<file path="src/rtl/muldiv_pkg.sv">
// Purpose : shared encodings, FSM state type and sign helpers for the multiply/divide unit.
// Latency : n/a (types, constants and pure functions only).
// Backpressure: n/a.
package muldiv_pkg;

  // Helpers operate on a fixed wide vector so one definition serves any unit
  // width. Callers zero-extend into it and keep the low bits they need. The
  // unit uses the low 2*WIDTH bits, which supports WIDTH up to 63.
  localparam int MD_MAX_W = 128;
  typedef logic [MD_MAX_W-1:0] md_wide_t;

  // Bit 1 selects divide and bit 0 selects unsigned, so the datapath can
  // decode the op straight from these two bits.
  localparam logic [1:0] OP_MULT  = 2'b00;
  localparam logic [1:0] OP_MULTU = 2'b01;
  localparam logic [1:0] OP_DIV   = 2'b10;
  localparam logic [1:0] OP_DIVU  = 2'b11;

  typedef enum logic [1:0] {
    IDLE = 2'd0,
    RUN  = 2'd1,
    FIX  = 2'd2
  } md_state_t;

  // SPECIAL-opcode funct codes, used by the decoder to form `op`.
  localparam logic [5:0] FUNCT_MULT  = 6'b011000;
  localparam logic [5:0] FUNCT_MULTU = 6'b011001;
  localparam logic [5:0] FUNCT_DIV   = 6'b011010;
  localparam logic [5:0] FUNCT_DIVU  = 6'b011011;

  function automatic logic [1:0] md_funct_to_op(input logic [5:0] funct);
    logic [1:0] op;
    op = OP_MULT;
    case (funct)
      FUNCT_MULT:  op = OP_MULT;
      FUNCT_MULTU: op = OP_MULTU;
      FUNCT_DIV:   op = OP_DIV;
      FUNCT_DIVU:  op = OP_DIVU;
      default:     op = OP_MULT;
    endcase
    return op;
  endfunction

  // Two's-complement negate. The low w bits of the result are the w-bit
  // negation of the low w bits of x.
  function automatic md_wide_t md_neg(input md_wide_t x);
    return ~x + md_wide_t'(1);
  endfunction

  // Magnitude of a w-bit signed value held zero-extended in x.
  // The most negative value maps to itself, which reads correctly as unsigned.
  function automatic md_wide_t md_abs(input md_wide_t x, input int w);
    return x[w-1] ? md_neg(x) : x;
  endfunction

endpackage

</file>
<file path="src/rtl/muldiv_if.sv">
// Purpose : issue / HI-LO bus between the execute stage and the multiply/divide unit.
// Latency : n/a (wires only).
// Backpressure: none on the bus. The core stalls on `busy` and must not issue while it is high.
// Ports   : master = core side (drives issue and MTHI/MTLO), slave = unit side (drives status and HI/LO).
interface muldiv_if #(
  parameter int WIDTH = 32
);
  logic             start;
  logic [1:0]       op;
  logic [WIDTH-1:0] rs_val;
  logic [WIDTH-1:0] rt_val;
  logic             mthi_en;
  logic             mtlo_en;
  logic [WIDTH-1:0] wdata;
  logic             busy;
  logic             done;
  logic             div_by_zero;
  logic [WIDTH-1:0] hi;
  logic [WIDTH-1:0] lo;

  modport master (
    output start, op, rs_val, rt_val, mthi_en, mtlo_en, wdata,
    input  busy, done, div_by_zero, hi, lo
  );

  modport slave (
    input  start, op, rs_val, rt_val, mthi_en, mtlo_en, wdata,
    output busy, done, div_by_zero, hi, lo
  );
endinterface

</file>
<file path="src/rtl/muldiv_step.sv">
// Purpose : one radix-2 iteration: shift-add multiply or restoring divide on a 2*WIDTH accumulator.
// Latency : combinational.
// Backpressure: none.
// Ports   : i_is_div selects divide; i_bit is the next multiplier bit or dividend bit (MSB first);
//           i_a is the multiplicand; i_b is the divisor; i_acc is the current accumulator; o_acc is the next.
module muldiv_step #(
  parameter int WIDTH = 32
) (
  input  logic               i_is_div,
  input  logic               i_bit,
  input  logic [WIDTH-1:0]   i_a,
  input  logic [WIDTH-1:0]   i_b,
  input  logic [2*WIDTH-1:0] i_acc,
  output logic [2*WIDTH-1:0] o_acc
);
  logic [2*WIDTH-1:0] w_mul_acc;
  logic [WIDTH:0]     w_rem_sh;
  logic [WIDTH:0]     w_trial;

  // Multiply walks the multiplier MSB-first: acc = 2*acc + (bit ? a : 0).
  assign w_mul_acc = {i_acc[2*WIDTH-2:0], 1'b0} + (i_bit ? {{WIDTH{1'b0}}, i_a} : '0);

  // Divide: remainder lives in the upper half and the quotient shifts in at the
  // bottom. The remainder is always below the divisor, so one extra bit is
  // enough for the trial subtract, and bit WIDTH of the result is the borrow.
  assign w_rem_sh = {i_acc[2*WIDTH-1:WIDTH], i_bit};
  assign w_trial  = w_rem_sh - {1'b0, i_b};

  always_comb begin
    o_acc = w_mul_acc;
    if (i_is_div) begin
      if (!w_trial[WIDTH]) begin
        o_acc = {w_trial[WIDTH-1:0], i_acc[WIDTH-2:0], 1'b1};
      end else begin
        o_acc = {w_rem_sh[WIDTH-1:0], i_acc[WIDTH-2:0], 1'b0};
      end
    end
  end
endmodule

</file>
<file path="src/rtl/muldiv_unit.sv">
// Purpose : iterative MULT/MULTU/DIV/DIVU with architectural HI/LO and MTHI/MTLO writes.
// Latency : WIDTH+1 edges from the start edge to the HI/LO update; `done` pulses in the following cycle.
// Backpressure: start is ignored while busy (no queueing); MTHI/MTLO are dropped while busy.
// Ports   : i_clk, i_rst_n (async, active low); md_if slave modport carries issue, MTHI/MTLO, busy/done/div_by_zero, hi/lo.
module muldiv_unit
  import muldiv_pkg::*;
#(
  parameter int WIDTH = 32
) (
  input  logic    i_clk,
  input  logic    i_rst_n,
  muldiv_if.slave md_if
);
  localparam int CW = $clog2(WIDTH);

  md_state_t          r_state;
  md_state_t          w_state_nxt;
  logic [CW-1:0]      r_cnt;
  logic [2*WIDTH-1:0] r_acc;
  logic [2*WIDTH-1:0] w_step_acc;
  logic [WIDTH-1:0]   r_a;
  logic [WIDTH-1:0]   r_b;
  logic [WIDTH-1:0]   r_hi;
  logic [WIDTH-1:0]   r_lo;
  logic [WIDTH-1:0]   w_fix_hi;
  logic [WIDTH-1:0]   w_fix_lo;
  logic               r_is_div;
  logic               r_neg_q;
  logic               r_neg_r;
  logic               r_dbz;
  logic               r_done;
  logic               r_dbz_pulse;
  logic               w_signed;
  logic               w_step_bit;
  md_wide_t           w_rs_abs;
  md_wide_t           w_rt_abs;
  md_wide_t           w_prod_neg;
  md_wide_t           w_quo_neg;
  md_wide_t           w_rem_neg;
  logic               w_unused;

  assign w_signed = ~md_if.op[0];
  assign w_rs_abs = md_abs(md_wide_t'(md_if.rs_val), WIDTH);
  assign w_rt_abs = md_abs(md_wide_t'(md_if.rt_val), WIDTH);

  // Only the low bits of the wide helper results are meaningful.
  assign w_unused = ^{w_rs_abs[MD_MAX_W-1:WIDTH], w_rt_abs[MD_MAX_W-1:WIDTH],
                      w_prod_neg[MD_MAX_W-1:2*WIDTH], w_quo_neg[MD_MAX_W-1:WIDTH],
                      w_rem_neg[MD_MAX_W-1:WIDTH]};

  // ---------------------------------------------------------------- FSM
  always_ff @(posedge i_clk or negedge i_rst_n) begin
    if (!i_rst_n) begin
      r_state <= IDLE;
    end else begin
      r_state <= w_state_nxt;
    end
  end

  always_comb begin
    w_state_nxt = r_state;
    case (r_state)
      IDLE:    if (md_if.start) w_state_nxt = RUN;
      RUN:     if (r_cnt == '0) w_state_nxt = FIX;
      FIX:     w_state_nxt = IDLE;
      default: w_state_nxt = IDLE;
    endcase
  end

  // ------------------------------------------------------------ datapath
  // Divide feeds dividend bits into the remainder; multiply scans multiplier bits.
  assign w_step_bit = r_is_div ? r_a[r_cnt] : r_b[r_cnt];

  muldiv_step #(.WIDTH(WIDTH)) u_step (
    .i_is_div (r_is_div),
    .i_bit    (w_step_bit),
    .i_a      (r_a),
    .i_b      (r_b),
    .i_acc    (r_acc),
    .o_acc    (w_step_acc)
  );

  assign w_prod_neg = md_neg(md_wide_t'(r_acc));
  assign w_quo_neg  = md_neg(md_wide_t'(r_acc[WIDTH-1:0]));
  assign w_rem_neg  = md_neg(md_wide_t'(r_acc[2*WIDTH-1:WIDTH]));

  // Sign correction. For divide by zero the restoring loop naturally leaves
  // |rs| as remainder, so re-applying the dividend sign recovers rs as issued;
  // only the quotient has to be forced.
  always_comb begin
    w_fix_hi = r_acc[2*WIDTH-1:WIDTH];
    w_fix_lo = r_acc[WIDTH-1:0];
    if (!r_is_div) begin
      if (r_neg_q) {w_fix_hi, w_fix_lo} = w_prod_neg[2*WIDTH-1:0];
    end else begin
      if (r_neg_q) w_fix_lo = w_quo_neg[WIDTH-1:0];
      if (r_neg_r) w_fix_hi = w_rem_neg[WIDTH-1:0];
      if (r_dbz)   w_fix_lo = '1;
    end
  end

  always_ff @(posedge i_clk or negedge i_rst_n) begin
    if (!i_rst_n) begin
      r_cnt       <= '0;
      r_acc       <= '0;
      r_a         <= '0;
      r_b         <= '0;
      r_hi        <= '0;
      r_lo        <= '0;
      r_is_div    <= 1'b0;
      r_neg_q     <= 1'b0;
      r_neg_r     <= 1'b0;
      r_dbz       <= 1'b0;
      r_done      <= 1'b0;
      r_dbz_pulse <= 1'b0;
    end else begin
      r_done      <= 1'b0;
      r_dbz_pulse <= 1'b0;
      case (r_state)
        IDLE: begin
          if (md_if.mthi_en) r_hi <= md_if.wdata;
          if (md_if.mtlo_en) r_lo <= md_if.wdata;
          if (md_if.start) begin
            r_is_div <= md_if.op[1];
            r_a      <= w_signed ? w_rs_abs[WIDTH-1:0] : md_if.rs_val;
            r_b      <= w_signed ? w_rt_abs[WIDTH-1:0] : md_if.rt_val;
            r_neg_q  <= w_signed & (md_if.rs_val[WIDTH-1] ^ md_if.rt_val[WIDTH-1]);
            r_neg_r  <= w_signed & md_if.rs_val[WIDTH-1];
            r_dbz    <= md_if.op[1] & (md_if.rt_val == '0);
            r_acc    <= '0;
            r_cnt    <= CW'(WIDTH - 1);
          end
        end
        RUN: begin
          r_acc <= w_step_acc;
          r_cnt <= r_cnt - CW'(1);
        end
        FIX: begin
          r_hi        <= w_fix_hi;
          r_lo        <= w_fix_lo;
          r_done      <= 1'b1;
          r_dbz_pulse <= r_dbz;
        end
        default: ;
      endcase
    end
  end

  assign md_if.busy        = (r_state != IDLE);
  assign md_if.done        = r_done;
  assign md_if.div_by_zero = r_dbz_pulse;
  assign md_if.hi          = r_hi;
  assign md_if.lo          = r_lo;
endmodule

</file>
<file path="src/flat_wrapper.sv">
// flat-port wrapper written by rule: the top's interface ports become plain ports
module muldiv_unit_flat import muldiv_pkg::*;
#(
  parameter int WIDTH = 32
)
  (i_clk, i_rst_n, md_if_start, md_if_op, md_if_rs_val, md_if_rt_val, md_if_mthi_en, md_if_mtlo_en, md_if_wdata, md_if_busy, md_if_done, md_if_div_by_zero, md_if_hi, md_if_lo);
  muldiv_if #(.WIDTH(WIDTH)) md_if_i ();
  input  logic i_clk;
  input  logic i_rst_n;
  input wire logic [$bits(md_if_i.start)-1:0] md_if_start;
  input wire logic [$bits(md_if_i.op)-1:0] md_if_op;
  input wire logic [$bits(md_if_i.rs_val)-1:0] md_if_rs_val;
  input wire logic [$bits(md_if_i.rt_val)-1:0] md_if_rt_val;
  input wire logic [$bits(md_if_i.mthi_en)-1:0] md_if_mthi_en;
  input wire logic [$bits(md_if_i.mtlo_en)-1:0] md_if_mtlo_en;
  input wire logic [$bits(md_if_i.wdata)-1:0] md_if_wdata;
  output wire logic [$bits(md_if_i.busy)-1:0] md_if_busy;
  output wire logic [$bits(md_if_i.done)-1:0] md_if_done;
  output wire logic [$bits(md_if_i.div_by_zero)-1:0] md_if_div_by_zero;
  output wire logic [$bits(md_if_i.hi)-1:0] md_if_hi;
  output wire logic [$bits(md_if_i.lo)-1:0] md_if_lo;
  assign md_if_i.start = md_if_start;
  assign md_if_i.op = md_if_op;
  assign md_if_i.rs_val = md_if_rs_val;
  assign md_if_i.rt_val = md_if_rt_val;
  assign md_if_i.mthi_en = md_if_mthi_en;
  assign md_if_i.mtlo_en = md_if_mtlo_en;
  assign md_if_i.wdata = md_if_wdata;
  assign md_if_busy = md_if_i.busy;
  assign md_if_done = md_if_i.done;
  assign md_if_div_by_zero = md_if_i.div_by_zero;
  assign md_if_hi = md_if_i.hi;
  assign md_if_lo = md_if_i.lo;
  muldiv_unit #(.WIDTH(WIDTH)) u_core (.i_clk(i_clk), .i_rst_n(i_rst_n), .md_if(md_if_i));
endmodule
</file>
<file path="config.mk">
export PLATFORM = ihp-sg13g2
export DESIGN_NAME = muldiv_unit_flat
export DESIGN_NICKNAME = d
export VERILOG_FILES = /design/src/rtl/muldiv_pkg.sv /design/src/rtl/muldiv_if.sv /design/src/rtl/muldiv_step.sv /design/src/rtl/muldiv_unit.sv /design/src/flat_wrapper.sv
export SDC_FILE = /design/constraint.sdc
export NUM_CORES = 1
export LEC_CHECK = 0
export BUFFER_PORTS_ARGS = -buffer_cell sg13g2_buf_2
export CAP_MARGIN = 30
export CORE_MARGIN = 20
export CORE_UTILIZATION = 50
export DETAILED_ROUTE_END_ITERATION = 7
export PLACE_DENSITY = 0.83
export SYNTH_ARGS = -nofsm -noshare
export SYNTH_HDL_FRONTEND = slang
export SYNTH_SLANG_ARGS = --single-unit
</file>
<file path="constraint.sdc">
create_clock -name i_clk -period 3.31 [get_ports i_clk]
set_input_delay 0.1655 -clock i_clk [delete_from_list [all_inputs] [get_ports i_clk]]
set_output_delay 0.1655 -clock i_clk [all_outputs]
set_load 0.1 [all_outputs]
</file>
<file path="ihp-sg13g2_excerpts/config.mk">
# From ihp-sg13g2/config.mk (excerpt)
# The design's config.mk overrides what is set with ?=.
export DONT_USE_CELLS += \
sg13g2_lgcp_1 \
sg13g2_sighold \
sg13g2_slgcp_1 \
sg13g2_dfrbp_2
export IO_PLACER_V ?= Metal2
export IO_PLACER_H ?= Metal3
export CORE_MARGIN ?= 17.5
export PLACE_DENSITY ?= 0.65
export MIN_ROUTING_LAYER    ?= Metal2
export MAX_ROUTING_LAYER    ?= Metal5
</file>
<file path="ihp-sg13g2_excerpts/tech.lef">
# From ihp-sg13g2/lef/sg13g2_tech.lef (excerpt)
LAYER Metal1
  TYPE ROUTING ;
  DIRECTION HORIZONTAL ;
  PITCH 0.42 ;
  WIDTH 0.16 ;
END Metal1
LAYER Metal2
  TYPE ROUTING ;
  DIRECTION VERTICAL ;
  PITCH 0.48 ;
  WIDTH 0.20 ;
END Metal2
LAYER Metal3
  TYPE ROUTING ;
  DIRECTION HORIZONTAL ;
  PITCH 0.42 ;
  WIDTH 0.20 ;
END Metal3
LAYER Metal4
  TYPE ROUTING ;
  DIRECTION VERTICAL ;
  PITCH 0.48 ;
  WIDTH 0.20 ;
END Metal4
LAYER Metal5
  TYPE ROUTING ;
  DIRECTION HORIZONTAL ;
  PITCH 0.42 ;
  WIDTH 0.20 ;
END Metal5
# From ihp-sg13g2/lef/sg13g2_stdcell.lef (excerpt)
SITE CoreSite
  CLASS CORE ;
  SIZE 0.48 BY 3.78 ;
END CoreSite
</file>
<file path="ihp-sg13g2_excerpts/setRC.tcl">
# From ihp-sg13g2/setRC.tcl (excerpt)
# Resistance in kohm and capacitance in pF, per um of wire. Final timing uses extracted values instead.
set_layer_rc -layer Metal2 -resistance 2.53519E-03 -capacitance 1.69121E-04
set_layer_rc -layer Metal3 -resistance 1.54329E-03 -capacitance 1.82832E-04
set_layer_rc -layer Metal4 -resistance 6.31424E-04 -capacitance 1.66454E-04
set_layer_rc -layer Metal5 -resistance 6.84051E-04 -capacitance 8.57431E-05
set_wire_rc -signal -resistance 2.07259E-03 -capacitance 1.73072E-04
set_wire_rc -clock -resistance 2.48603E-03 -capacitance 1.44812E-04
</file>
<file path="ihp-sg13g2_excerpts/cells.lib">
/* Parts of the Liberty data used for synthesis and timing (excerpt, values as in the source). It
   holds, for a selection of cell families, the type with the most instances after synthesis. It
   also covers part of the worst setup path after synthesis. Delay tables are given for some arcs of
   that path, cut to the rows and columns near its slews and loads. Of an arc's conditions, only
   those that set its delay on the path are kept. Other cells, attributes and tables are omitted. */
/* ihp-sg13g2/lib/sg13g2_stdcell_typ_1p20V_25C.lib */
library (sg13g2_stdcell_typ_1p20V_25C) {
  delay_model : table_lookup;
  capacitive_load_unit (1,pf);
  leakage_power_unit : "1pW";
  time_unit : "1ns";
  voltage_unit : "1V";
  nom_temperature : 25;
  nom_voltage : 1.2;
  operating_conditions (sg13g2_stdcell_typ_1p20V_25C) {
    process : 1;
    temperature : 25;
    voltage : 1.2;
  }
  lu_table_template (TIMING_DELAY_7x7ds1) {
    variable_1 : input_net_transition;
    variable_2 : total_output_net_capacitance;
  }
  cell (sg13g2_a221oi_1) {
    area : 14.5152;
    pin (Y) {
      direction : "output";
      function : "!((A1*A2)+(B1*B2)+C1)";
      timing () {
        related_pin : "B2";
        timing_sense : negative_unate;
        timing_type : combinational;
        when : "(A1 * !A2 * B1 * !C1)";
        cell_rise (TIMING_DELAY_7x7ds1) {
          index_1 ("0.0186, 0.0966, 0.174");
          index_2 ("0.001, 0.0234");
          values ( \
            "0.107336, 0.3069", \
            "0.136267, 0.33759", \
            "0.157489, 0.364341" \
          );
        }
      }
    }
    pin (A1) {
      direction : "input";
      capacitance : 0.00296655;
      rise_capacitance : 0.00294125;
      fall_capacitance : 0.00299185;
    }
    pin (A2) {
      direction : "input";
      capacitance : 0.00300247;
      rise_capacitance : 0.00305076;
      fall_capacitance : 0.00295419;
    }
    pin (B1) {
      direction : "input";
      capacitance : 0.00292453;
      rise_capacitance : 0.00291621;
      fall_capacitance : 0.00293285;
    }
    pin (B2) {
      direction : "input";
      capacitance : 0.00302059;
      rise_capacitance : 0.00308525;
      fall_capacitance : 0.00295594;
    }
    pin (C1) {
      direction : "input";
      capacitance : 0.0028559;
      rise_capacitance : 0.00293337;
      fall_capacitance : 0.00277843;
    }
  }
  cell (sg13g2_and2_1) {
    area : 9.072;
    pin (X) {
      direction : "output";
      function : "(A*B)";
      timing () {
        related_pin : "B";
        timing_sense : positive_unate;
        timing_type : combinational;
        cell_fall (TIMING_DELAY_7x7ds1) {
          index_1 ("0.0186, 0.0966");
          index_2 ("0.001, 0.0234, 0.039");
          values ( \
            "0.0614448, 0.117965, 0.153018", \
            "0.0973659, 0.155017, 0.190214" \
          );
        }
      }
    }
    pin (A) {
      direction : "input";
      capacitance : 0.00254256;
      rise_capacitance : 0.00254437;
      fall_capacitance : 0.00254074;
    }
    pin (B) {
      direction : "input";
      capacitance : 0.00253612;
      rise_capacitance : 0.0025895;
      fall_capacitance : 0.00248274;
    }
  }
  cell (sg13g2_buf_1) {
    area : 7.2576;
    cell_leakage_power : 110.317;
    pin (X) {
      direction : "output";
      function : "A";
    }
    pin (A) {
      direction : "input";
      capacitance : 0.00226339;
      rise_capacitance : 0.00229273;
      fall_capacitance : 0.00223405;
    }
  }
  cell (sg13g2_dfrbpq_1) {
    area : 48.9888;
    cell_leakage_power : 510.516;
    pin (Q) {
      direction : "output";
      function : "IQ";
    }
    pin (CLK) {
      direction : "input";
      capacitance : 0.00276968;
      rise_capacitance : 0.00296935;
      fall_capacitance : 0.00253673;
    }
    pin (D) {
      direction : "input";
      capacitance : 0.00141962;
      rise_capacitance : 0.00140953;
      fall_capacitance : 0.00142972;
    }
    pin (RESET_B) {
      direction : "input";
      capacitance : 0.00508666;
      rise_capacitance : 0.00509659;
      fall_capacitance : 0.00507838;
    }
    ff (IQ,IQN) {
      clear : "RESET_B'";
      clocked_on : "CLK";
      next_state : "D";
    }
  }
  cell (sg13g2_nand2_1) {
    area : 7.2576;
    cell_leakage_power : 81.2456;
    pin (Y) {
      direction : "output";
      function : "!(A*B)";
    }
    pin (A) {
      direction : "input";
      capacitance : 0.00288593;
      rise_capacitance : 0.00292764;
      fall_capacitance : 0.00284422;
    }
    pin (B) {
      direction : "input";
      capacitance : 0.00297812;
      rise_capacitance : 0.00309603;
      fall_capacitance : 0.0028602;
    }
  }
  cell (sg13g2_o21ai_1) {
    area : 9.072;
    cell_leakage_power : 126.64;
    pin (Y) {
      direction : "output";
      function : "!((A1+A2)*B1)";
      timing () {
        related_pin : "A2";
        timing_sense : negative_unate;
        timing_type : combinational;
        cell_fall (TIMING_DELAY_7x7ds1) {
          index_1 ("0.0186, 0.0966");
          index_2 ("0.001, 0.0234");
          values ( \
            "0.0393224, 0.133673", \
            "0.0625656, 0.168741" \
          );
        }
      }
    }
    pin (A1) {
      direction : "input";
      capacitance : 0.00337155;
      rise_capacitance : 0.00346418;
      fall_capacitance : 0.00327892;
    }
    pin (A2) {
      direction : "input";
      capacitance : 0.0033406;
      rise_capacitance : 0.00352754;
      fall_capacitance : 0.00315366;
    }
    pin (B1) {
      direction : "input";
      capacitance : 0.00320963;
      rise_capacitance : 0.00329962;
      fall_capacitance : 0.00311964;
    }
  }
  cell (sg13g2_or4_1) {
    area : 14.5152;
    pin (X) {
      direction : "output";
      function : "(A+B+C+D)";
      timing () {
        related_pin : "B";
        timing_sense : positive_unate;
        timing_type : combinational;
        cell_fall (TIMING_DELAY_7x7ds1) {
          index_1 ("0.0186, 0.0966");
          index_2 ("0.001, 0.0234");
          values ( \
            "0.181325, 0.268258", \
            "0.207851, 0.294941" \
          );
        }
      }
    }
    pin (A) {
      direction : "input";
      capacitance : 0.00258785;
      rise_capacitance : 0.00260102;
      fall_capacitance : 0.00257468;
    }
    pin (B) {
      direction : "input";
      capacitance : 0.00249715;
      rise_capacitance : 0.00253225;
      fall_capacitance : 0.00246206;
    }
    pin (C) {
      direction : "input";
      capacitance : 0.00246439;
      rise_capacitance : 0.00251537;
      fall_capacitance : 0.00241342;
    }
    pin (D) {
      direction : "input";
      capacitance : 0.00238229;
      rise_capacitance : 0.00248657;
      fall_capacitance : 0.00227801;
    }
  }
  cell (sg13g2_xor2_1) {
    area : 14.5152;
    pin (X) {
      direction : "output";
      function : "(A^B)";
      timing () {
        related_pin : "B";
        timing_sense : positive_unate;
        timing_type : combinational;
        when : "!A";
        cell_fall (TIMING_DELAY_7x7ds1) {
          index_1 ("0.0186, 0.0966");
          index_2 ("0.001, 0.0234");
          values ( \
            "0.0809645, 0.141876", \
            "0.112178, 0.174534" \
          );
        }
      }
    }
    pin (A) {
      direction : "input";
      capacitance : 0.00574527;
      rise_capacitance : 0.00581365;
      fall_capacitance : 0.00567688;
    }
    pin (B) {
      direction : "input";
      capacitance : 0.00513561;
      rise_capacitance : 0.00521677;
      fall_capacitance : 0.00505445;
    }
  }
}
</file>
# Use of the excerpt's cells after synthesis
[synth_cells_by_type]
columns = ["cell_type", "count", "total_area_um2"]
rows = [
  ["o21ai_1", 329, 2984.7],
  ["nand2_1", 293, 2126.5],
  ["buf_1", 224, 1625.7],
  ["dfrbpq_1", 205, 10042.7],
  ["xor2_1", 93, 1349.9],
  ["and2_1", 45, 408.2],
  ["a221oi_1", 19, 275.8],
  ["or4_1", 12, 174.2],
  ["other types (29)", 1110, 12138.7],
  ["total", 2330, 31126.4],
]

# Worst setup path after synthesis, arc by arc
# No wires, ideal clock.
[synth_path_start]
kind = "flip-flop to flip-flop"
launch_clk_at_ns = 0.0000
[synth_path_arcs]
columns = ["cell_type", "arc", "edges", "in_slew_ns", "output_load_pF", "arc_delay_ns", "t_out_ns"]
rows = [
  ["dfrbpq_1", "CLK->Q", "rise->rise", 0.0000, 0.0173, 0.1948, 0.1948],
  ["buf_16", "A->X", "rise->rise", 0.0798, 0.0581, 0.0970, 0.2918],
  ["buf_16", "A->X", "rise->rise", 0.0309, 0.0592, 0.0735, 0.3653],
  ["mux2_1", "S->X", "rise->fall", 0.0291, 0.0027, 0.1482, 0.5135],
  ["mux4_1", "A1->X", "fall->fall", 0.0350, 0.0027, 0.1743, 0.6878],
  ["mux4_1", "A1->X", "fall->fall", 0.0377, 0.0166, 0.2246, 0.9124],
  ["and2_1", "B->X", "fall->fall", 0.0800, 0.0084, 0.1087, 1.0211],
  ["buf_8", "A->X", "fall->fall", 0.0382, 0.0281, 0.0819, 1.1030],
  ["o21ai_1", "A2->Y", "fall->rise", 0.0267, 0.0032, 0.0769, 1.1799],
  ["a22oi_1", "B1->Y", "rise->fall", 0.0706, 0.0083, 0.0895, 1.2694],
  ["or4_1", "B->X", "fall->fall", 0.0782, 0.0036, 0.2115, 1.4809],
  ["buf_4", "A->X", "fall->fall", 0.0439, 0.0090, 0.0801, 1.5610],
  ["a221oi_1", "B2->Y", "fall->rise", 0.0231, 0.0089, 0.1797, 1.7408],
  ["a21oi_2", "A1->Y", "rise->fall", 0.1800, 0.0137, 0.1184, 1.8592],
  ["nor3_2", "A->Y", "fall->rise", 0.0845, 0.0065, 0.1159, 1.9751],
  ["o21ai_1", "A2->Y", "rise->fall", 0.0894, 0.0130, 0.1165, 2.0916],
  ["nor4_2", "C->Y", "fall->rise", 0.1002, 0.0171, 0.2137, 2.3053],
  ["and3_1", "C->X", "rise->rise", 0.2121, 0.0087, 0.1875, 2.4927],
  ["buf_8", "A->X", "rise->rise", 0.0563, 0.0186, 0.0811, 2.5738],
  ["nand4_1", "C->Y", "rise->fall", 0.0246, 0.0036, 0.1014, 2.6752],
  ["buf_4", "A->X", "fall->fall", 0.0886, 0.0358, 0.1205, 2.7958],
  ["nor4_2", "C->Y", "fall->rise", 0.0436, 0.0111, 0.1596, 2.9554],
  ["nand2_2", "B->Y", "rise->fall", 0.1592, 0.0050, 0.0795, 3.0349],
  ["xor2_1", "B->X", "fall->fall", 0.0482, 0.0032, 0.0987, 3.1336],
  ["o21ai_1", "A2->Y", "fall->rise", 0.0454, 0.0014, 0.0715, 3.2051],
]
[synth_capture]
t_arrival_ns = 3.2051
t_required_ns = 3.1825
path_slack_ns = -0.0226

==> metrics.cfg <==
[finish]
area_occupied_by_multi_input_gates_um2 = 18200
syn2layout_area_growth_pct = 11.8
finish.net_count = 2737
antenna_cells_inserted = 0
seqCellArea_um2 = 10000
post-route-cell-area_um2 = 34800
fillerInstances = 3270
layout-drive-gt1-share = 0.109

[status]
outcome = finished with violations
failing_checks = negative setup slack

[clock_network]
insertion_delay_ps = 310
cts_tree = built
cts_max_path_bufs = 3
ctsHtreeMaxLevel = 2
cts_made_buffers = 31
clkTransAtPathRegs_ps = 30
cts.root.buffer_cell = sg13g2_buf_8
clock_sinks = 205

[timing]
tightest_slew_ps = 521
post-route-period-util = 1.05
slew_viol_final = 0
fin_worst_skew_ps = 13.5
slew-limit-headroom = 0.792
finalHoldViolCount = 0
fin_ws_ps = -162
final_period_minus_worst_setup_slack_ps = 3470
report.final.setup_viol = 13
unrepaired_setup_endpoints_after_global_routing = true
fmaxAchievable_mhz = 288
drv_fanout = 0
whs_ps = 64.1

[critical_path]
worstPathMaxFanout = 8
worst-endpoint-arrival_ps = 3650
cpMaxStageDelayCell = sg13g2_dfrbpq_2
timing.critical_path.mode_cell = sg13g2_buf_1
critical_path.max_stage_delay_ps = 240
sort_of_element_at_the_end_of_the_critical_path = register
startpoint_type = register
crit_type = reg -> reg
worst_ep_required_time_ps = 3490

[yosys]
ys_top_cells_by_area = sg13g2_dfrbpq_1 (32%), sg13g2_o21ai_1 (9.6%), sg13g2_xnor2_1 (8.0%)
synth_fp_nets = 2433
ys_ff_latch = 205
netlist_area_um2 = 31100
syn_inst = 2330
ys_seq_area_frac = 0.323
synthDominantCellAreaShare = 0.323
synth-warning-count = 1
synth_largest_area_cell = sg13g2_dfrbpq_1
post_synth.cell_area_avg_um2 = 13.4
post_synth_num_cell_types = 37

[power_and_ir_drop]
report.power.total_mw = 15.6
power_density_nw_per_um2 = 449
peakVddDrop_v = 0.00904
power_leakage_nw = 1870

[global_route]
grt_util_all_layers = 0.116
antenna_found_initial = 0
grt_pass1_wl_um = 117000
grt-ovfl-total = 0
grt_pass1_vias = 16600
grt_start_max_net_pins = 9

[place]
placed_cell_area_um2 = 32600
hpwlAfterDp_um = 63100
numPortBuffers = 169
routabilityCongestion = 0.563

[flow_run]
max_capacitance_violation_count = 0

[drt]
drt_drc_violations_left = 0
detail_route.first_pass.iterations = 5
total_number_of_vias = 17800
detailedRoute.firstIterationViolations = 1476
route.antenna.remaining_nets = 0
drt-total-wl_um = 78400
viasPerCell = 6.75
route.detailed.wl_per_inst_um = 29.7

[die]
well_tap_count = 0
design.die.area_um2 = 83800
initial_utilization = 0.509
placementRows = 65
core-area_um2 = 61200
dieHeight_um = 290
fp.dieW_um = 290
boundaryPins = 170

[hold_path]
timing.hold.worst.class = in -> reg

==> cell usage in the layout, fill, tap and decap left out, drive strengths merged <==
cell type / instances
xor2: 93
nor2b: 48
a221oi: 19
and3: 11
a21o: 27
nand4: 24
nand3: 47
dfrbpq: 205
nor2: 163
inv: 91
mux4: 13
and2: 45
or3: 12
a21oi: 93
and4: 7
nor4: 19
or4: 12
buf: 597
or2: 28
o21ai: 329
nor3: 54
xnor2: 171
nand2b: 81
nand3b: 8
nand2: 295
a22oi: 87
mux2: 56
==> cell usage after synthesis <==
cell             instances
sg13g2_or3_1            12
sg13g2_buf_16            4
sg13g2_nand2_1         293
sg13g2_dfrbpq_1        205
sg13g2_buf_8             5
sg13g2_and4_1            7
sg13g2_inv_1            89
sg13g2_buf_2            52
sg13g2_nand2_2           2
sg13g2_a21oi_1          91
sg13g2_nand3_1          47
sg13g2_or2_1            28
sg13g2_mux2_1           56
sg13g2_inv_2             2
sg13g2_a21oi_2           2
sg13g2_and3_1           11
sg13g2_nor4_2            7
sg13g2_nor3_2            5
sg13g2_a221oi_1         19
sg13g2_nand2b_2          2
sg13g2_nor4_1           12
sg13g2_xnor2_1         171
sg13g2_and2_1           45
sg13g2_nand2b_1         79
sg13g2_buf_4             7
sg13g2_nor2_1          163
sg13g2_a21o_1           27
sg13g2_mux4_1           13
sg13g2_buf_1           224
sg13g2_o21ai_1         329
sg13g2_or4_1            12
sg13g2_nand3b_1          8
sg13g2_a22oi_1          87
sg13g2_nand4_1          24
sg13g2_xor2_1           93
sg13g2_nor3_1           49
sg13g2_nor2b_1          48
==> cells by family after synthesis <==
| group | Yosys count | synth area share |
|---|---|---|
| AND/OR/NAND/NOR | 854 | 0.236 |
| AO/OA/AOI/OAI | 555 | 0.174 |
| buffers and inverters | 383 | 0.0963 |
| multiplexers | 69 | 0.0486 |
| XOR/XNOR | 264 | 0.123 |
| flip-flops | 205 | 0.323 |
==> state kept, by name (all words and copies together) (netlist names), 2 cells and up <==
| register | cells |
|---|---|
| u_core.r_b | 32 |
| u_core.r_a | 32 |
| u_core.r_cnt | 5 |
| u_core.r_state | 2 |
| u_core.md_if.hi | 32 |
| u_core.md_if.lo | 32 |
| u_core.r_acc | 64 |
==> worst max-delay path: cells and delay by family, from the launching register on <==
family / cells / cell delay (ps)
AOI/OAI and AO/OA: 1 / 80
xor gates and xnor gates: 1 / 100
buffers and inverters: 32 / 2320
DFF: 1 / 240
muxes: 3 / 590
==> repair_timing <==
action | CTS | global route
setup buffers | 18 | 70
gates cloned | 0 | 0
resized for setup | 8 | 37
pin swaps | 14 | 42
endpoints found under the setup margin | 17 | 42
hold buffers | 0 | 0
==> power breakdown <==
| group | internal (mW) | switching (mW) | total, mW |
|---|---|---|---|
| sequential | 4.61 | 0.657 | 5.26 |
| clock | 1.35 | 0.744 | 2.10 |
| combinational | 3.20 | 5.06 | 8.26 |
==> final cells by class <==
type,count,share of cell area
Inverter,91,0.0143
Multi-Input combinational cell,1742,0.523
Clock buffer,34,0.0405
Timing Repair Buffer,563,0.134
Sequential cell,205,0.289
==> through the flow <==
step                      TNS, ps  setup slack [ps]   util  instances
after global placement      -7.38             -7.38  0.532       2518
after global routing        -6870              -321  0.569       2635
after CTS                       0              3.84  0.558       2570
after detailed placement    -1080              -188  0.532       2518
final                        -697              -162  0.569       2635
after floorplan                 0              7.48      -       2330
==> final timing paths <==
kind	cells past startpoint	startpoint	to	slack, ps
hold reg to reg	2	u_core.r_b[14]	u_core.r_b[14]	330
setup / recovery	37	u_core.r_cnt[0]	u_core.r_acc[32]	-160
max in group asynchronous	6	i_rst_n	u_core.r_b[28]	2050
hold / removal	3	md_if_rs_val[31]	u_core.r_a[31]	60
setup reg to reg	37	u_core.r_cnt[0]	u_core.r_acc[32]	-160
min in group asynchronous	1	i_rst_n	u_core.r_a[5]	110
==> layer usage <==
layer   vias up  wire (µm)  GRT usage  share of wire
Metal1     8537          -          -              -
Metal2     8198      36700      0.278           0.47
Metal3     1027      35500      0.191           0.45
Metal4       36       5930    0.00576          0.076
Metal5        -        230   0.000285         0.0029
No activity file was read; power rests on OpenSTA's default activity.
